===== src/rtl/reg_file_sb.sv =====
// 32 x 32 register file with a write-first bypass on both read ports, a debug read port,
// and a per-register busy scoreboard that decode sets and write-back clears.
module reg_file_sb #(
    parameter int DW = 32,
    parameter int AW = 5
) (
    input  logic          clk,
    input  logic          rst,
    input  logic [AW-1:0] rs_addr,
    input  logic [AW-1:0] rt_addr,
    output logic [DW-1:0] rs_data,
    output logic [DW-1:0] rt_data,
    input  logic          we,
    input  logic [AW-1:0] w_addr,
    input  logic [DW-1:0] w_data,
    input  logic          rsv_en,
    input  logic [AW-1:0] rsv_addr,
    output logic          rs_busy,
    output logic          rt_busy,
    input  logic [AW-1:0] dbg_addr,
    output logic [DW-1:0] dbg_data,
    output logic [AW:0]   busy_cnt
);

    localparam int NREG = 2**AW;

    logic [DW-1:0]   regs [NREG];
    logic [NREG-1:0] sb;
    logic [NREG-1:0] sb_next;
    logic [AW:0]     cnt_next;
    logic            wr_ok;

    assign wr_ok = we && (w_addr != '0);

    always_ff @(posedge clk or posedge rst) begin
        if (rst) begin
            for (int i = 0; i < NREG; i++) regs[i] <= '0;
        end else if (wr_ok) begin
            regs[w_addr] <= w_data;
        end
    end

    // Clear is applied before set so a same-cycle reissue keeps the register busy.
    always_comb begin
        sb_next = sb;
        if (wr_ok) sb_next[w_addr] = 1'b0;
        if (rsv_en && (rsv_addr != '0)) sb_next[rsv_addr] = 1'b1;
        cnt_next = '0;
        for (int i = 0; i < NREG; i++) cnt_next = cnt_next + {{AW{1'b0}}, sb_next[i]};
    end

    always_ff @(posedge clk or posedge rst) begin
        if (rst) begin
            sb       <= '0;
            busy_cnt <= '0;
        end else begin
            sb       <= sb_next;
            busy_cnt <= cnt_next;
        end
    end

    always_comb begin
        rs_data = '0;
        if (rs_addr != '0) rs_data = (we && (w_addr == rs_addr)) ? w_data : regs[rs_addr];
        rt_data = '0;
        if (rt_addr != '0) rt_data = (we && (w_addr == rt_addr)) ? w_data : regs[rt_addr];
        dbg_data = (dbg_addr != '0) ? regs[dbg_addr] : '0;
    end

    // A register being written back this cycle is served by the bypass, so it is not busy.
    assign rs_busy = (rs_addr != '0) && sb[rs_addr] && !(we && (w_addr == rs_addr));
    assign rt_busy = (rt_addr != '0) && sb[rt_addr] && !(we && (w_addr == rt_addr));

endmodule

===== config.mk =====
export PLATFORM = ihp-sg13g2
export DESIGN_NAME = reg_file_sb
export DESIGN_NICKNAME = d
export VERILOG_FILES = /design/src/rtl/reg_file_sb.sv
export SDC_FILE = /design/constraint.sdc
export NUM_CORES = 2
export LEC_CHECK = 0
export BUFFER_PORTS_ARGS = -buffer_cell sg13g2_buf_2
export CORE_UTILIZATION = 30
export CTS_CLUSTER_DIAMETER = 150
export CTS_CLUSTER_SIZE = 8
export DETAILED_ROUTE_END_ITERATION = 7
export HOLD_SLACK_MARGIN = 0.02
export SLEW_MARGIN = 20
export SYNTH_ARGS = -nofsm -noshare
export SYNTH_HDL_FRONTEND = slang
export SYNTH_SLANG_ARGS = --single-unit

===== constraint.sdc =====
create_clock -name clk -period 21.6 [get_ports clk]
set_clock_uncertainty 0.15 [all_clocks]
set_input_delay 1.08 -clock clk [delete_from_list [all_inputs] [get_ports clk]]
set_output_delay 1.08 -clock clk [all_outputs]
set_load 0.02 [all_outputs]

# == Word-level counts from Yosys, hierarchy flattened ==
# Cells that the tools add are included.
# totals
output_inout_bits,104
inputBits,61
wordCells,130
register_bits,1062
# classes
n_lt_le_gt_ge,11
eq_ne,2
n_bitwise,7
n_addsub,31
muxes,27
reduce_logical,18
# op_table
operator,count
$bwmux W1024,1
$bmux W32 S5,3
$mux W32,14
$demux W32 S5,1
$add A6 B1 Y6,26
$and A32 B32 Y32,1
$not A32 Y32,1
$or A32 B32 Y32,1
$reduce_bool A5 Y1,5
$ge A6 B6 Y1 const B,4
$lt A5 B6 Y1 const B,4
$not A5 Y6,4
$logic_and A1 B1 Y1,11
$bmux W1 S5,2
$demux W1 S5,2
$eq A5 B5 Y1,2
$ge A5 B1 Y1 const B,2
$add A5 B1 Y6,1
$lt A6 B1 Y1 const B,1
$add A4 B1 Y5,1
$add A3 B1 Y4,1
$mux W1,4
$add A2 B1 Y3,1
$add A1 B1 Y2,1
$logic_not A1 Y1,2

# == Logic depth before layout (Yosys ltp) ==
# logic_depth
ltp_word,40
ltp_mapped,22

# == Worst setup path after synthesis ==
# No wires, ideal clock.
# synth_timing
path_type,input to output
start,input dbg_addr[1]
end,output dbg_data[11]
path_slack_ps,17523
stages,7
path_buffers,5
arrival_time_ps,2847
cell_sequence,buf_1 > buf_1 > buf_1 > buf_1 > buf_1 > mux4_1 > mux2_1
# synth_between
elab_chain_len,5
elab_cells_between_ends,6
# synth_lines
element,line_no,text
start: declaration,20,"input logic [AW-1:0] dbg_addr,"
$not A5 Y6 (not written as such),67,dbg_data = (dbg_addr != '0) ? regs[dbg_addr] : '0;
$bmux W32 S5,67,
$mux W32 (not written as such) (2 in a row),67,
$mux W32 (*),67,
end: declaration,21,"output logic [DW-1:0] dbg_data,"
# Mark *: on every way between the ends. The rest lies on a longest branch, timed or not. The select of a mux whose other input is x is not followed.

# == Final worst setup path ==
# layout_timing
start,input rt_addr[2]
end,output rt_data[26]
# layout_between
elab_chain_len,6
elab_cells_between_ends,9
# layout_lines
element,line_no,text
start: declaration,10,"input logic [AW-1:0] rt_addr,"
$not A5 Y6 (not written as such),66,if (rt_addr != '0) rt_data = (we && (w_addr == rt_addr)) ? w_data : regs[rt_addr];
$bmux W32 S5,66,
$mux W32 (not written as such) (2 in a row),66,
$mux W32,66,
$mux W32 (*),66,
end: declaration,12,"output logic [DW-1:0] rt_data,"
# Marks and branches as above.

==> metrics.md <==
| Metric | Value |
|---|---|
| Outcome | `finished, violations left` |
| Failing checks | `max-fanout violations` |
| GP Congestion | `0.489` |
| Maxcap violations | `0` |
| Initial Util | `30.1%` |
| Seq/Total Area, Yosys | `42.9%` |
| CTS buffer count | `178` |
| Layout cell share with drive strength beyond 1 | `6.37%` |
| Maximum vdd drop | `1.21 mV` |
| Clock Latency Late Sink | `420 ps` |
| Synthesized cell area | `117000 sq um` |
| TritonCTS clock tree | `done` |
| Placed Area | `121000 sq um` |
| CORE AREA | `390000 sq um` |
| # rows | `165` |
| Unrepaired setup endpoints after global routing | `no` |
| Post-CTS sizing | `0` |
| Count of final hold-check violations | `0` |
| Hold Slack | `189 ps` |
| Place WS | `15650 ps` |
| Least-Margin Pin Slew | `1560 ps` |
| TNS Setup | `0 ps` |
| Number of H-tree levels | `5` |
| Library cells used by synthesis | `33` |
| Root Driver | `buf_16` |
| Io pins | `165` |
| Initial antenna violation count | `3` |
| Pins Over Slew Limit | `0` |
| Worst hold path type | `flip-flop to flip-flop` |
| DP HPWL | `242000 um` |
| Yosys Warn Count | `1` |
| Crit path required time | `20370 ps` |
| Cells after Synth | `4859` |
| Clk buf depth | `4` |
| Sw frac | `22.9%` |
| Well Taps | `0` |
| Final net count | `5511` |
| Period utilisation layout | `27.4%` |
| Clock sink count | `1029` |
| Crit start category | `input port` |
| Antenna Nets Post-Route | `0` |
| Critical path class | `input port to primary output` |
| Clock-pin slew on the worst setup and hold paths | `20 ps` |
| Metal4 wire length | `15000 um` |
| Vias | `46700` |
| Critical path capture point type | `primary output` |
| Final setup margin | `15670 ps` |
| Drt drc | `0` |
| Die height | `661 um` |
| I/O Buffers | `164` |
| 1st-iter DRT viols | `3629` |
| Largest net degree at the start of global routing | `17` |
| Syn_nets | `4920` |
| Internal power consumption | `0.00504 W` |
| Clock power frac | `28.2%` |
| FF+latch count, synth | `1029` |
| Total GRT Usage | `9.24%` |
| Area Overhead vs Synth | `9.61%` |
| # Post-CTS Setup Buffers | `0` |
| Worst R2R Setup Slack | `18420 ps` |
| Psw | `0.00150 W` |
| Metal2 wire length | `160000 um` |
| First-pass GRT wire length | `449000 um` |
| Seq pwr share | `50.9%` |
| Period minus WS final | `5930 ps` |
| Die X | `661 um` |
| Metal3 routed WL | `148000 um` |
| Avg Cell Area, Syn | `24.2 sq um` |
| Vias in the first global route | `47500` |
| DR vias/cell | `8.57` |
| FMAX | `169 MHz` |
| Max-fanout violation count | `1` |
| Routed length per instance | `59.3 um` |
| Final core utilization | `33.0%` |
| Normalized max-slew margin | `37.7%` |
| Comb pwr share | `20.9%` |
| Hold-fix buffers, CTS | `0` |
| Final WL | `323000 um` |
| Final setup viols | `0` |
| DRT Pass-1 Iters | `5` |
| Die ar. | `436000 sq um` |
| Power Density | `51.0 nW/um^2` |
| Crit-path max FO | `8` |
| Lkg Pwr | `17300 nW` |
| Total grt overflow | `0` |
| Worst Path Arrival | `4700 ps` |
| Post-layout instance area | `129000 sq um` |
metrics by stage:
step,total power (W),instances
4_1_cts,0.00653,5450
3_5_place_dp,0.00471,5270
5_1_grt,0.00676,5451
3_3_place_gp,0.00467,5270
6_report,0.00656,5451
2_1_floorplan,0.00454,4859
state kept, by name, indices dropped and copies added, names as in the netlist:
signal and flops:
busy_cnt 6, sb 31, regs 992
cells in the final DEF (no fill, tap or decap), types with 43 or more instances in the layout:
| cell type | instances |
|---|---|
| nor3_1 | 65 |
| o21ai_1 | 129 |
| a21oi_1 | 173 |
| buf_1 | 874 |
| nand2b_1 | 120 |
| buf_2 | 164 |
| nand2_1 | 99 |
| xnor2_1 | 43 |
| a22oi_1 | 85 |
| mux4_1 | 775 |
| nand3_1 | 67 |
| nor2_1 | 194 |
| a221oi_1 | 73 |
| dfrbpq_1 | 1029 |
| mux2_1 | 1160 |
| inv_1 | 85 |
| buf_16 | 179 |
critical path: stages:
cell and delay, ps:
buf_2 120, buf_1 260, buf_1 250, buf_1 260, buf_1 350, buf_1 340, buf_1 300, buf_1 320
buf_1 330, mux4_1 310, nand2_1 50, nand3_1 100, o21ai_1 70, nor3_1 70, a21oi_1 140, nor2_1 60
a21oi_1 90, nor2_1 50, buf_2 120
final timing paths:
kind	start	endpoint	cells past startpoint
min in group asynchronous	rst	regs[515]$_DFFE_PP0P_	2
max in group asynchronous	rst	regs[666]$_DFFE_PP0P_	13
min reg2reg	regs[370]$_DFFE_PP0P_	regs[370]$_DFFE_PP0P_	1
max reg2reg	sb[25]$_DFF_PP0_	busy_cnt[4]$_DFF_PP0_	14
max	rt_addr[2]	rt_data[26]	19
min	regs[370]$_DFFE_PP0P_	regs[370]$_DFFE_PP0P_	1
routing by layer:
metal	GRT usage, %	share of wire, %	vias to the layer above
Metal5	0.0310	0.19	-
Metal4	0.518	4.7	58
Metal3	15.2	46	1676
Metal2	21.8	50	23500
Metal1	-	-	21500
cell type report:
type | instances | area (sq um)
fill | 23900 | 261000
multi-input combinational | 3117 | 61800
sequential | 1029 | 50400
clock buffer | 180 | 8140
timing repair buffer | 1038 | 7830
inverter | 85 | 463
tie | 1 | 7.26
antenna | 1 | 5.44
synth_stat cells, drive strengths merged:
master / count / share of area [%]
a22oi: 85 / 0.79
mux2: 1160 / 18
and3: 3 / 0.032
nand3b: 2 / 0.022
nor3: 65 / 0.50
a221oi: 73 / 0.90
nor2b: 29 / 0.22
nor2: 194 / 1.2
nand4: 17 / 0.16
nand2: 99 / 0.61
nor4: 8 / 0.083
nand2b: 120 / 0.93
and2: 15 / 0.12
a21oi: 173 / 1.3
and4: 1 / 0.012
xnor2: 43 / 0.53
tielo: 1 / 0.0062
or4: 1 / 0.012
dfrbpq: 1029 / 43
or2: 15 / 0.12
mux4: 775 / 25
inv: 85 / 0.39
buf: 627 / 4.0
nand3: 67 / 0.52
o21ai: 129 / 1.0
xor2: 17 / 0.21
a21o: 16 / 0.17
or3: 10 / 0.11
power by group through the flow:
stage / Clock (W) / Combinational [W] / Sequential [W]
after floorplan: 0 / 0.00109 / 0.00344
after global routing: 0.00190 / 0.00148 / 0.00337
after CTS: 0.00183 / 0.00137 / 0.00333
after detailed placement: 0 / 0.00136 / 0.00335
after global placement: 0 / 0.00133 / 0.00333
final: 0.00185 / 0.00137 / 0.00334
cell families after synthesis:
group	count (synthesis)	share of synthesized area (%)
other cells	1	0.00618
compound gates	476	4.19
flops	1029	42.9
simple gates	646	4.64
buf+inv	712	4.41
xor+xnor	60	0.742
mux	1935	43.1
Power figures use the tool's default switching activity.
